===== config.mk =====
export PLATFORM = ihp-sg13g2
export DESIGN_NAME = enc4x2_drain
export DESIGN_NICKNAME = d
export VERILOG_FILES = /design/src/rtl/enc4x2_drain_pkg.sv /design/src/rtl/prio_enc4x2.sv /design/src/rtl/enc4x2_drain.sv
export SDC_FILE = /design/constraint.sdc
export NUM_CORES = 1
export LEC_CHECK = 0
export CAP_MARGIN = 0
export CORE_MARGIN = 20
export CORE_UTILIZATION = 30
export DETAILED_ROUTE_END_ITERATION = 8
export DONT_BUFFER_PORTS = 1
export GPL_ROUTABILITY_DRIVEN = 0
export PLACE_DENSITY = 0.5
export SLEW_MARGIN = 10
export SYNTH_ARGS = -nofsm -noshare
export SYNTH_HDL_FRONTEND = slang
export SYNTH_SLANG_ARGS = --single-unit
export TNS_END_PERCENT = 1

===== constraint.sdc =====
create_clock -name clk -period 1.06 [get_ports clk]
set_input_delay 0.159 -clock clk [delete_from_list [all_inputs] [get_ports clk]]
set_output_delay 0.159 -clock clk [all_outputs]
set_load 0.05 [all_outputs]

===== src/rtl/enc4x2_drain_pkg.sv =====
// Shared types and constants for the 4:2 draining encoder and its dec2x4 partner.
// Optional zero-mask beat is enabled by defining ENC_ZERO_FLAG_EN.
package enc_pkg;

  localparam int unsigned N = 4;
  localparam int unsigned W = 2;

  typedef enum logic {
    IDLE,
    DRAIN
  } state_t;

  // Code emitted for each mask bit; dec2x4 maps these back to the same bit
  localparam logic [W-1:0] CODE_B3 = 2'b00;
  localparam logic [W-1:0] CODE_B2 = 2'b01;
  localparam logic [W-1:0] CODE_B1 = 2'b10;
  localparam logic [W-1:0] CODE_B0 = 2'b11;

endpackage


===== src/rtl/prio_enc4x2.sv =====
// Combinational priority encoder: highest set bit wins (bit3 first).
// Also reports the one-hot bit being served and whether it is the only one set.
module prio_enc4x2
  import enc_pkg::*;
(
  input  logic [N-1:0] mask,
  output logic [W-1:0] code,
  output logic [N-1:0] clr,
  output logic         single
);

  // Select the highest set bit and its code
  always_comb begin
    code = CODE_B3;
    clr  = '0;
    if (mask[3]) begin
      code = CODE_B3;
      clr  = 4'b1000;
    end else if (mask[2]) begin
      code = CODE_B2;
      clr  = 4'b0100;
    end else if (mask[1]) begin
      code = CODE_B1;
      clr  = 4'b0010;
    end else if (mask[0]) begin
      code = CODE_B0;
      clr  = 4'b0001;
    end
  end

  // Exactly one bit set: nonzero with no second bit left after clearing the lowest
  assign single = (mask != '0) && ((mask & (mask - N'(1))) == '0);

endmodule


===== src/rtl/enc4x2_drain.sv =====
// Drains a multi-hot request mask as one 2-bit code beat per set bit, highest first.
// Optional ENC_ZERO_FLAG_EN adds out_zero and turns an accepted zero mask into one flagged beat.
module enc4x2_drain
  import enc_pkg::*;
(
  input  logic         clk,
  input  logic         rst,
  input  logic         en_n,
  input  logic         in_vld,
  output logic         in_rdy,
  input  logic [N-1:0] in,
  output logic         out_vld,
  input  logic         out_rdy,
  output logic [W-1:0] out,
  output logic         out_last
`ifdef ENC_ZERO_FLAG_EN
  ,
  output logic         out_zero
`endif
);

  state_t       state;
  logic [N-1:0] mask_q;
  logic [N-1:0] clr_q;
  logic [N-1:0] rem;
  logic [N-1:0] enc_in;
  logic [W-1:0] code_n;
  logic [N-1:0] clr_n;
  logic         single_n;
  logic         acc;
  logic         beat;

  // Handshake qualifiers; enable and reset gate both sides immediately
  assign in_rdy  = (state == IDLE) && !en_n && !rst;
  assign out_vld = (state == DRAIN) && !en_n;
  assign acc     = in_vld && in_rdy;
  assign beat    = out_vld && out_rdy;

  // Mask left after the current beat is served
  assign rem    = mask_q & ~clr_q;
  assign enc_in = (state == IDLE) ? in : rem;

  // Encode whatever mask will be presented next cycle
  prio_enc4x2 u_prio (
    .mask   (enc_in),
    .code   (code_n),
    .clr    (clr_n),
    .single (single_n)
  );

  // FSM, mask register and registered beat outputs
  always_ff @(posedge clk or posedge rst) begin
    if (rst) begin
      state    <= IDLE;
      mask_q   <= '0;
      clr_q    <= '0;
      out      <= CODE_B3;
      out_last <= 1'b0;
`ifdef ENC_ZERO_FLAG_EN
      out_zero <= 1'b0;
`endif
    end else begin
      case (state)
        IDLE: begin
          if (acc) begin
            if (in != '0) begin
              mask_q   <= in;
              clr_q    <= clr_n;
              out      <= code_n;
              out_last <= single_n;
              state    <= DRAIN;
            end else begin
`ifdef ENC_ZERO_FLAG_EN
              mask_q   <= '0;
              clr_q    <= '0;
              out      <= CODE_B3;
              out_last <= 1'b1;
              out_zero <= 1'b1;
              state    <= DRAIN;
`endif
            end
          end
        end
        DRAIN: begin
          if (beat) begin
            mask_q <= rem;
            if (rem == '0) begin
              out_last <= 1'b0;
`ifdef ENC_ZERO_FLAG_EN
              out_zero <= 1'b0;
`endif
              state    <= IDLE;
            end else begin
              clr_q    <= clr_n;
              out      <= code_n;
              out_last <= single_n;
            end
          end
        end
        default: state <= IDLE;
      endcase
    end
  end

endmodule


==> impl_metrics.toml, run 1 <==
[sta]
hold_violations = 0
skew_ps = 3.80
worst-slew-pin-transition_ps = 237
slew_headroom = 0.905
max_fanout_violation_count = 0
setup_viol_count_final = 0
fin_crit_ps = 1060
grt_setup_unrepaired = "true"
final_number_of_max_transition_violations = 0
maxClockFrequency_ghz = 0.947
finalCritPeriodShare = 0.996
worst_hold_slack_ps = 129
setup_slack_ps = 3.97

[place]
preCtsSetupSlack_ps = 67.1
dpl.cell_count = 87
placement.io_buffers = 0
placement_cell_area_um2 = 1350
place.detailed.hpwl_um = 1780

[logic_synthesis]
synth_seq_cells = 12
synth.cell_area_um2 = 1260
sequential_cell_area_fraction_in_the_yosys_report = 0.468
syn_avg_cell_area_um2 = 16.8
top_cells_by_instance_count_after_synthesis = "dfrbpq_1 (12), a21oi_1 (8), nor2_1 (8)"
synthesis.nets = 84
yosys.cell_types.count = 23
synth_area_leaders = "dfrbpq_1 (47%), mux2_1 (7.2%), a21oi_1 (5.8%), nor2b_1 (5.1%), nor2_1 (4.6%)"
synthDominantAreaCellType = "dfrbpq_1"
ys.flop_type = "dfrbpq_1"
synthCells = 75
yosysWarnings = 1
synth_top_cell_area_share = 0.468
post-synth-top-count-cell = "dfrbpq_1"

[worst_setup_path]
crit_slowest_cell = "dfrbpq_2"
critPathTopFamily = "simple AND/OR/NAND/NOR gates"
setup.reg_to_reg.worst_slack_ps = 4
slowest_delay_ps = 230
timing.critical_path.from_type = "flip-flop"
worstPathMaxFanout = 8
cp.buffers_inverters = 2
critPathArrivalTime_ps = 1110
crit_chain = "buf_2 > nor3_2 > nand3_1 > o21ai_1 > buf_8 > mux2_1"
endpoint_of_the_lowest_slack_register_to_register_path = "out[1]"
critical_path_class = "flip-flop to flip-flop"
crit-reg2reg-launch = "state"
endpoint_kind_of_the_worst_setup_timing_path = "flip-flop"
r2r.worst_path.cells = 6
worst_ep_required_time_ps = 1120

[route]
via_per_inst = 6.15
first_pass_iters = 4
final_routed_drc_violation_total = 0
drt_first_iter_violations = 42
postRouteAntennaNets = 0
routedWlPerCell_um = 23.8
vias = 572
routed_wirelength_um = 2210

[min_path]
worst_hold_stages = 2
hold_path.startpoint = "in_vld"
hp-class = "input pin to flip-flop"
worstHoldEndpoint = "state"

[floorplanning]
core_region_area_um2 = 3890
die_height_um = 105
die-area_um2 = 11000
design.portCount = 14
floorplan.die.width_um = 105
rows = 16
floorplan.tapcells = 0
floorplan.initialDensity = 0.323

[clock_network]
clockBufferDepth = 2
clock-sinks = 12
path_clk_slew_ps = 70
cts.hold.buffers_added = 0
clock_network_latency_to_the_later_pin_of_the_worst_skew_pair_ps = 170
cts_buffers = 3
tritoncts = "built"
htreeDepth = 1
root_buffer = "buf_2"

[final_layout]
sequential_cell_area_um2 = 590
final_layout_size_suffix_gt1_frac = 0.183
post-route-cell-area_um2 = 1420
antenna_cells = 0
multi_input_combinational_cell_area_um2 = 621
nNetsFinal = 103
final_cells = 93
flow.area_growth_from_synthesis_pct = 13.1
nFillCells = 262
layout.core_utilization = 0.366

[flow_run]
maxCapViolCount = 0

[pwr]
vdd.ir_drop.worst_mv = 3.90
power_density_nw_per_um2 = 1460
static-leakage-power_nw = 158

[global_route]
grtUsageTotal = 0.0308
grt_first_pass_wirelength_um = 3540
grt_pass1_vias = 575
initial_antenna_violation_count = 0
gr-total-overflow = 0
maximum_number_of_pins_on_one_net_before_global_route_repair = 9

[outcome]
outcome = "complete, no violations"
## through the flow
| step | TNS (ps) | power, W |
|---|---|---|
| 2_1_floorplan | -584 | 0.00168 |
| 3_3_place_gp | 0 | 0.00189 |
| 3_5_place_dp | 0 | 0.00187 |
| 4_1_cts | 0 | 0.00204 |
| 5_1_grt | -166 | 0.00222 |
| 6_report | 0 | 0.00208 |
## sequential cells by signal, indices dropped and copies added, names as in the netlist
signal    count
state         1
out_last      1
out           2
clr_q         4
mask_q        4
## report_power, final
group	internal (W)	switching, W	total (W)
sequential	0.000901	0.000135	0.00104
combinational	0.000428	0.000459	0.000887
clock	0.0000672	0.0000936	0.000161
## repair_timing
| item | CTS | global route |
|---|---|---|
| gates resized for setup | 0 | 5 |
| setup endpoints to repair | 0 | 3 |
| setup buffers | 0 | 2 |
## metal layers
layer	track usage	wire, um
Metal2	0.0840	1220
Metal5	0	0
Metal4	0	47
Metal3	0.0447	944
## layout make-up
cell class / instances / share of cell area
clock buffers: 4 / 0.0242
flip-flops and latches: 12 / 0.415
inverters: 3 / 0.0115
repair buffers: 16 / 0.114
multi-input cells: 58 / 0.436
## layout by cell type (no fill, tap or decap), types with 3 or more instances in the layout
cell,synthesis,routed
inv_1,3,3
buf_2,0,6
buf_1,0,11
nand2b_1,3,3
dfrbpq_1,12,11
mux2_1,5,5
and2_1,3,3
nand2_1,4,4
a21oi_1,8,7
nor2_1,8,8
nand3_1,3,3
nor2b_1,7,7
o21ai_1,3,3
## how the worst max path moves through the flow
stage | depth (start not counted) | end | startpoint | slack, ps
finish | 6 | out[1] | state | 4
global route | 6 | out[1] | state | -30
CTS | 6 | out_last | state | 40
detailed placement | 6 | out_last | state | 70
global placement | 6 | out_last | state | 50
floorplan | 5 | out[0] | state | -110
## worst reg2reg max path, stage by stage, from the launching register on
cell	delay (ps)
dfrbpq_2	230
buf_2	90
nor3_2	80
nand3_1	160
o21ai_1	110
buf_8	130
mux2_1	160
## kinds of logic after synthesis
family	after synthesis	synth area share
compound gates	16	0.134
buf+inv	5	0.0433
flops	12	0.468
mux	5	0.0722
simple gates	37	0.283
(Power assumes the default switching activity.)
==> run 2: changes to the inputs <==
CORE_AREA = 20 20 83 86   (was default)
CORE_MARGIN = default   (was 20)
CORE_UTILIZATION = default   (was 30)
DIE_AREA = 0 0 103 106   (was default)
PLACE_DENSITY = 0.53   (was 0.5)
==> run 2 against run 1 <==
Critical path depth did not move; die area down 0.48%; setup slack improved by 65 ps; cell area decreased by 2.4%; wire length is 1.8% higher; count of clock-buffer cells in the layout is the same; register-to-register slack improved by 70 ps; via count is 0.70% lower; non-clock buffer count shrank 3; fmax up 6.6%; clock skew hardly changed; critical path type unchanged; largest cell class unchanged.
==> impl_metrics.toml, run 2 (synthesis results as in run 1) <==
[pwr]
static-leakage-power_nw = 155
power_density_nw_per_um2 = 1480
total_power_w = 0.00206
vdd.ir_drop.worst_mv = 11.4

[place]
preCtsSetupSlack_ps = 96.7
placement.io_buffers = 0
place.detailed.hpwl_um = 1850

[floorplanning]
die-area_um2 = 10900
die_height_um = 106
core_region_area_um2 = 3770
design.portCount = 14
floorplan.tapcells = 0
floorplan.initialDensity = 0.333
floorplan.die.width_um = 103
rows = 16

[worst_setup_path]
endpoint_kind_of_the_worst_setup_timing_path = "flip-flop"
worstPathMaxFanout = 8
critical_path_class = "flip-flop to flip-flop"
critPathArrivalTime_ps = 1040
timing.critical_path.from_type = "flip-flop"
worst_ep_required_time_ps = 1110

[sta]
hold_violations = 0
grt_setup_unrepaired = "false"
skew_ps = 3.91
setup_total_negative_slack_ps = 0
maxClockFrequency_ghz = 1.01
max_fanout_violation_count = 0
final_number_of_max_transition_violations = 0
finalCritPeriodShare = 0.935
setup_slack_ps = 69.3
fin_crit_ps = 991
worst-slew-pin-transition_ps = 241
slew_headroom = 0.904
setup_viol_count_final = 0

[min_path]
hp-class = "input pin to flip-flop"

[global_route]
maximum_number_of_pins_on_one_net_before_global_route_repair = 9
gr-total-overflow = 0
initial_antenna_violation_count = 0
grt_first_pass_wirelength_um = 3620
grt_pass1_vias = 584
grtUsageTotal = 0.0307

[flow_run]
maxCapViolCount = 0

[clock_network]
post-cts-setup-buffers = 0
htreeDepth = 1
clockBufferDepth = 2
cts-resized-gates = 0
root_buffer = "buf_2"
cts_buffers = 3
tritoncts = "built"
clock_network_latency_to_the_later_pin_of_the_worst_skew_pair_ps = 170
clock-sinks = 12
cts.hold.buffers_added = 0
path_clk_slew_ps = 70

[route]
vias = 568
postRouteAntennaNets = 0
final_routed_drc_violation_total = 0
drt_first_iter_violations = 24
routed_wirelength_um = 2250
first_pass_iters = 2
routedWlPerCell_um = 25.0
via_per_inst = 6.31

[final_layout]
nFillCells = 250
nNetsFinal = 100
reg_top3 = "clr_q x4, mask_q x4, out x2"
antenna_cells = 0
flow.area_growth_from_synthesis_pct = 10.4
final_layout_size_suffix_gt1_frac = 0.167
top_library_cells_by_usage_in_the_layout_fill_and_taps_aside = "dfrbpq_1 (11), buf_1 (10), a21oi_1 (8), nor2_1 (8), nor2b_1 (7)"
final_common_cell = "dfrbpq_1"

[outcome]
outcome = "complete, no violations"
## run 2: final cells by class
cell class	instances	area, um2	area share
sequential	12	590	0.425
timing repair buffer	13	131	0.0941
multi-input combinational	58	617	0.444
inverter	3	16.3	0.0118
clock buffer	4	34.5	0.0248
## run 2: final timing paths
path	startpoint	to	slack [ps]	cells past startpoint
setup / recovery	state	out_last	70	6
hold / removal	in_vld	state	130	2
setup reg to reg	state	out_last	70	6
hold reg to reg	clr_q[3]	clr_q[3]	310	2
max in group asynchronous	rst	mask_q[0]	600	2
min in group asynchronous	rst	state	280	1
## run 2: power breakdown
group	switching, W	internal (W)
clock network	0.0000923	0.0000672
registers	0.000166	0.000901
logic	0.000428	0.000403
## run 2: layer usage
metal / wire length, um / track usage / share of wire / up-vias
Metal1: - / - / - / 301
Metal5: 0 / 0 / 0 / -
Metal4: 7 / 0 / 0.0031 / 0
Metal3: 939 / 0.0461 / 0.42 / 4
Metal2: 1310 / 0.0823 / 0.58 / 263
## run 2: per-stage QoR
stage / instance area [um2] / cells / hold slack, ps / utilization
finish: 1390 / 90 / 129 / 0.368
global route: 1390 / 90 / 133 / 0.368
CTS: 1390 / 90 / 135 / 0.367
detailed placement: 1350 / 86 / 296 / 0.358
global placement: 1350 / 86 / 294 / 0.358
floorplan: 1260 / 75 / 277 / -
## run 2: worst max-delay path: stages, from the launching register on
cell	delay, ps
dfrbpq_2	230
buf_8	90
nand3b_1	110
a221oi_1	170
o21ai_1	90
a21o_1	120
a21oi_1	60
==> run 3: changes to the inputs <==
ABC_AREA = 1   (was default)
PLACE_DENSITY = 0.57   (was 0.53)
==> run 3 against run 2 <==
Final cell count rose by 33%; cell area is 6.4% higher; via count up 19%; highest routed layer unchanged.
==> impl_metrics.toml, run 3 <==
[pwr]
p_comb_frac = 0.378
vdd.ir_drop.worst_mv = 10.2
clockPowerShare = 0.081
switchingPower_w = 0.000712
net_sw_frac = 0.371
internal_power_w = 0.00121
sequentialPowerShare = 0.542
power_density_nw_per_um2 = 1300
static-leakage-power_nw = 145

[final_layout]
layout.core_utilization = 0.391
top_library_cells_by_usage_in_the_layout_fill_and_taps_aside = "nand2_1 (32), dfrbpq_1 (11), nand3_1 (10), nor2_1 (10), inv_1 (9)"
flow.area_growth_from_synthesis_pct = 4.23
final_layout_size_suffix_gt1_frac = 0.242
reg_top3 = "clr_q x4, mask_q x4, out x2"
antenna_cells = 0
final_cells = 120
nFillCells = 261
nNetsFinal = 131
final_common_cell = "nand2_1"
post-route-cell-area_um2 = 1480

[logic_synthesis]
synthesis.nets = 120
synth.cell_area_um2 = 1420
post-synth-top-count-cell = "nand2_1"
synthDominantAreaCellType = "dfrbpq_1"
synth_area_leaders = "dfrbpq_1 (41%), nand2_1 (16%), nand3_1 (6.4%), nor2_2 (5.4%), nor2_1 (5.1%)"
synth_top_cell_area_share = 0.415
syn_avg_cell_area_um2 = 12.8
yosysWarnings = 1
sequential_cell_area_fraction_in_the_yosys_report = 0.415
yosys.cell_types.count = 16
ys.flop_type = "dfrbpq_1"
synthCells = 111
top_cells_by_instance_count_after_synthesis = "nand2_1 (32), dfrbpq_1 (12), inv_1 (10), nand3_1 (10), nor2_1 (10)"
synth_seq_cells = 12

[route]
final_routed_drc_violation_total = 0
routed_wirelength_um = 2430
via_per_inst = 5.65
metal2_length_um = 1120
routed_metal3_length_um = 1260
vias = 678
postRouteAntennaNets = 0
first_pass_iters = 4
routedWlPerCell_um = 20.2
drt_first_iter_violations = 36
metal4RoutedLength_um = 42

[global_route]
maximum_number_of_pins_on_one_net_before_global_route_repair = 9
grt_first_pass_wirelength_um = 4180
initial_antenna_violation_count = 0
grtUsageTotal = 0.0352
grt_pass1_vias = 720
gr-total-overflow = 0

[sta]
final_number_of_max_transition_violations = 0
max_fanout_violation_count = 0
grt_setup_unrepaired = "false"
skew_ps = 0.382
setup_viol_count_final = 0
setup_total_negative_slack_ps = 0
maxClockFrequency_ghz = 1.04
setup_slack_ps = 101
fin_crit_ps = 959
hold_violations = 0
slew_headroom = 0.905
finalCritPeriodShare = 0.905
worst-slew-pin-transition_ps = 239

[clock_network]
post-cts-setup-buffers = 0
htreeDepth = 1
clockBufferDepth = 2
clock_network_latency_to_the_later_pin_of_the_worst_skew_pair_ps = 170
cts-resized-gates = 0
cts_buffers = 3
cts.hold.buffers_added = 0
path_clk_slew_ps = 70
root_buffer = "buf_2"
clock-sinks = 12
tritoncts = "built"

[worst_setup_path]
worstPathMaxFanout = 8
cp_common_cell = "nor2_2"
timing.critical_path.from_type = "flip-flop"
critical_path_class = "flip-flop to flip-flop"
worst_ep_required_time_ps = 1120
critPathArrivalTime_ps = 1020
crit_slowest_cell = "dfrbpq_2"
endpoint_kind_of_the_worst_setup_timing_path = "flip-flop"
cp.buffers_inverters = 1
slowest_delay_ps = 250
crit_chain = "buf_2 > nor2_2 > nand2b_2 > nor2_2 > nand2_2 > nand2b_1 > nand2_1"
critPathTopFamily = "simple AND/OR/NAND/NOR gates"

[flow_run]
maxCapViolCount = 0

[outcome]
outcome = "complete, no violations"

[min_path]
hp-class = "input pin to flip-flop"

[floorplanning]
floorplan.initialDensity = 0.375
die-area_um2 = 10900
design.portCount = 14
floorplan.tapcells = 0
rows = 16
core_region_area_um2 = 3770
die_height_um = 106
floorplan.die.width_um = 103

[place]
place.detailed.hpwl_um = 1950
preCtsSetupSlack_ps = 56.2
placement.io_buffers = 0
dpl.cell_count = 117
placement_cell_area_um2 = 1450
run 3: cell types whose count changed after synthesis, sizes merged, moves of 5 or more:
cell / before / now
nand2: 6 / 38
inv: 3 / 17
nor2: 8 / 17
nand3: 3 / 10
nor2b: 8 / 1
a21oi: 9 / 4
mux2: 5 / 0
run 3: worst reg2reg max path, stage by stage (launching register included):
cell,delay (ps)
dfrbpq_2,250
buf_2,150
nor2_2,60
nand2b_2,150
nor2_2,70
nand2_2,60
nand2b_1,80
nand2_1,30
run 3: worst paths after layout:
| kind | end | slack (ps) | depth (start not counted) | from |
|---|---|---|---|---|
| worst max-delay path | out[1] | 100 | 7 | state |
| worst min-delay path | state | 180 | 3 | out_rdy |
| worst max register to register | out[1] | 100 | 7 | state |
| worst min register to register | out[1] | 310 | 2 | out[1] |
| max in group asynchronous | clr_q[2] | 430 | 3 | rst |
| min in group asynchronous | out[1] | 360 | 2 | rst |
run 3: power by group through the flow:
| stage | Combinational [W] | Sequential, W | Clock (W) |
|---|---|---|---|
| floorplan | 0.000601 | 0.00104 | 0 |
| global placement | 0.000718 | 0.00105 | 0 |
| detailed placement | 0.000718 | 0.00105 | 0 |
| CTS | 0.000728 | 0.00104 | 0.000158 |
| global route | 0.000828 | 0.00106 | 0.000178 |
| finish | 0.000725 | 0.00104 | 0.000155 |
run 3: area by class of cell:
| cell class | instances | area [um2] | share of cell area |
|---|---|---|---|
| Timing Repair Buffer | 7 | 52.6 | 0.0356 |
| Multi-Input combinational cell | 81 | 697 | 0.472 |
| Sequential cell | 12 | 590 | 0.399 |
| Clock buffer | 3 | 27.2 | 0.0184 |
| Inverter | 17 | 111 | 0.0749 |
run 3: routing by layer:
layer | global-route usage | up-vias | share of wire
Metal2 | 0.0814 | 304 | 0.46
Metal3 | 0.0619 | 7 | 0.52
Metal4 | 0 | 0 | 0.017
Metal5 | 0 | - | 0
Metal1 | - | 367 | -
run 3: cells by family (layout without fill, tap and decap cells):
logic type             Yosys count  in the layout  share of synthesized area
DFF                             12             12                      0.415
and+or+nand+nor                 71             71                      0.428
buffers and inverters           18             27                     0.0935
AOI/OAI and AO/OA               10             10                     0.0640
run 3: through the flow:
step | power (W) | hold WS [ps]
final | 0.00192 | 180
after detailed placement | 0.00177 | 300
after global placement | 0.00177 | 296
after floorplan | 0.00164 | 276
after global routing | 0.00206 | 173
after CTS | 0.00192 | 172
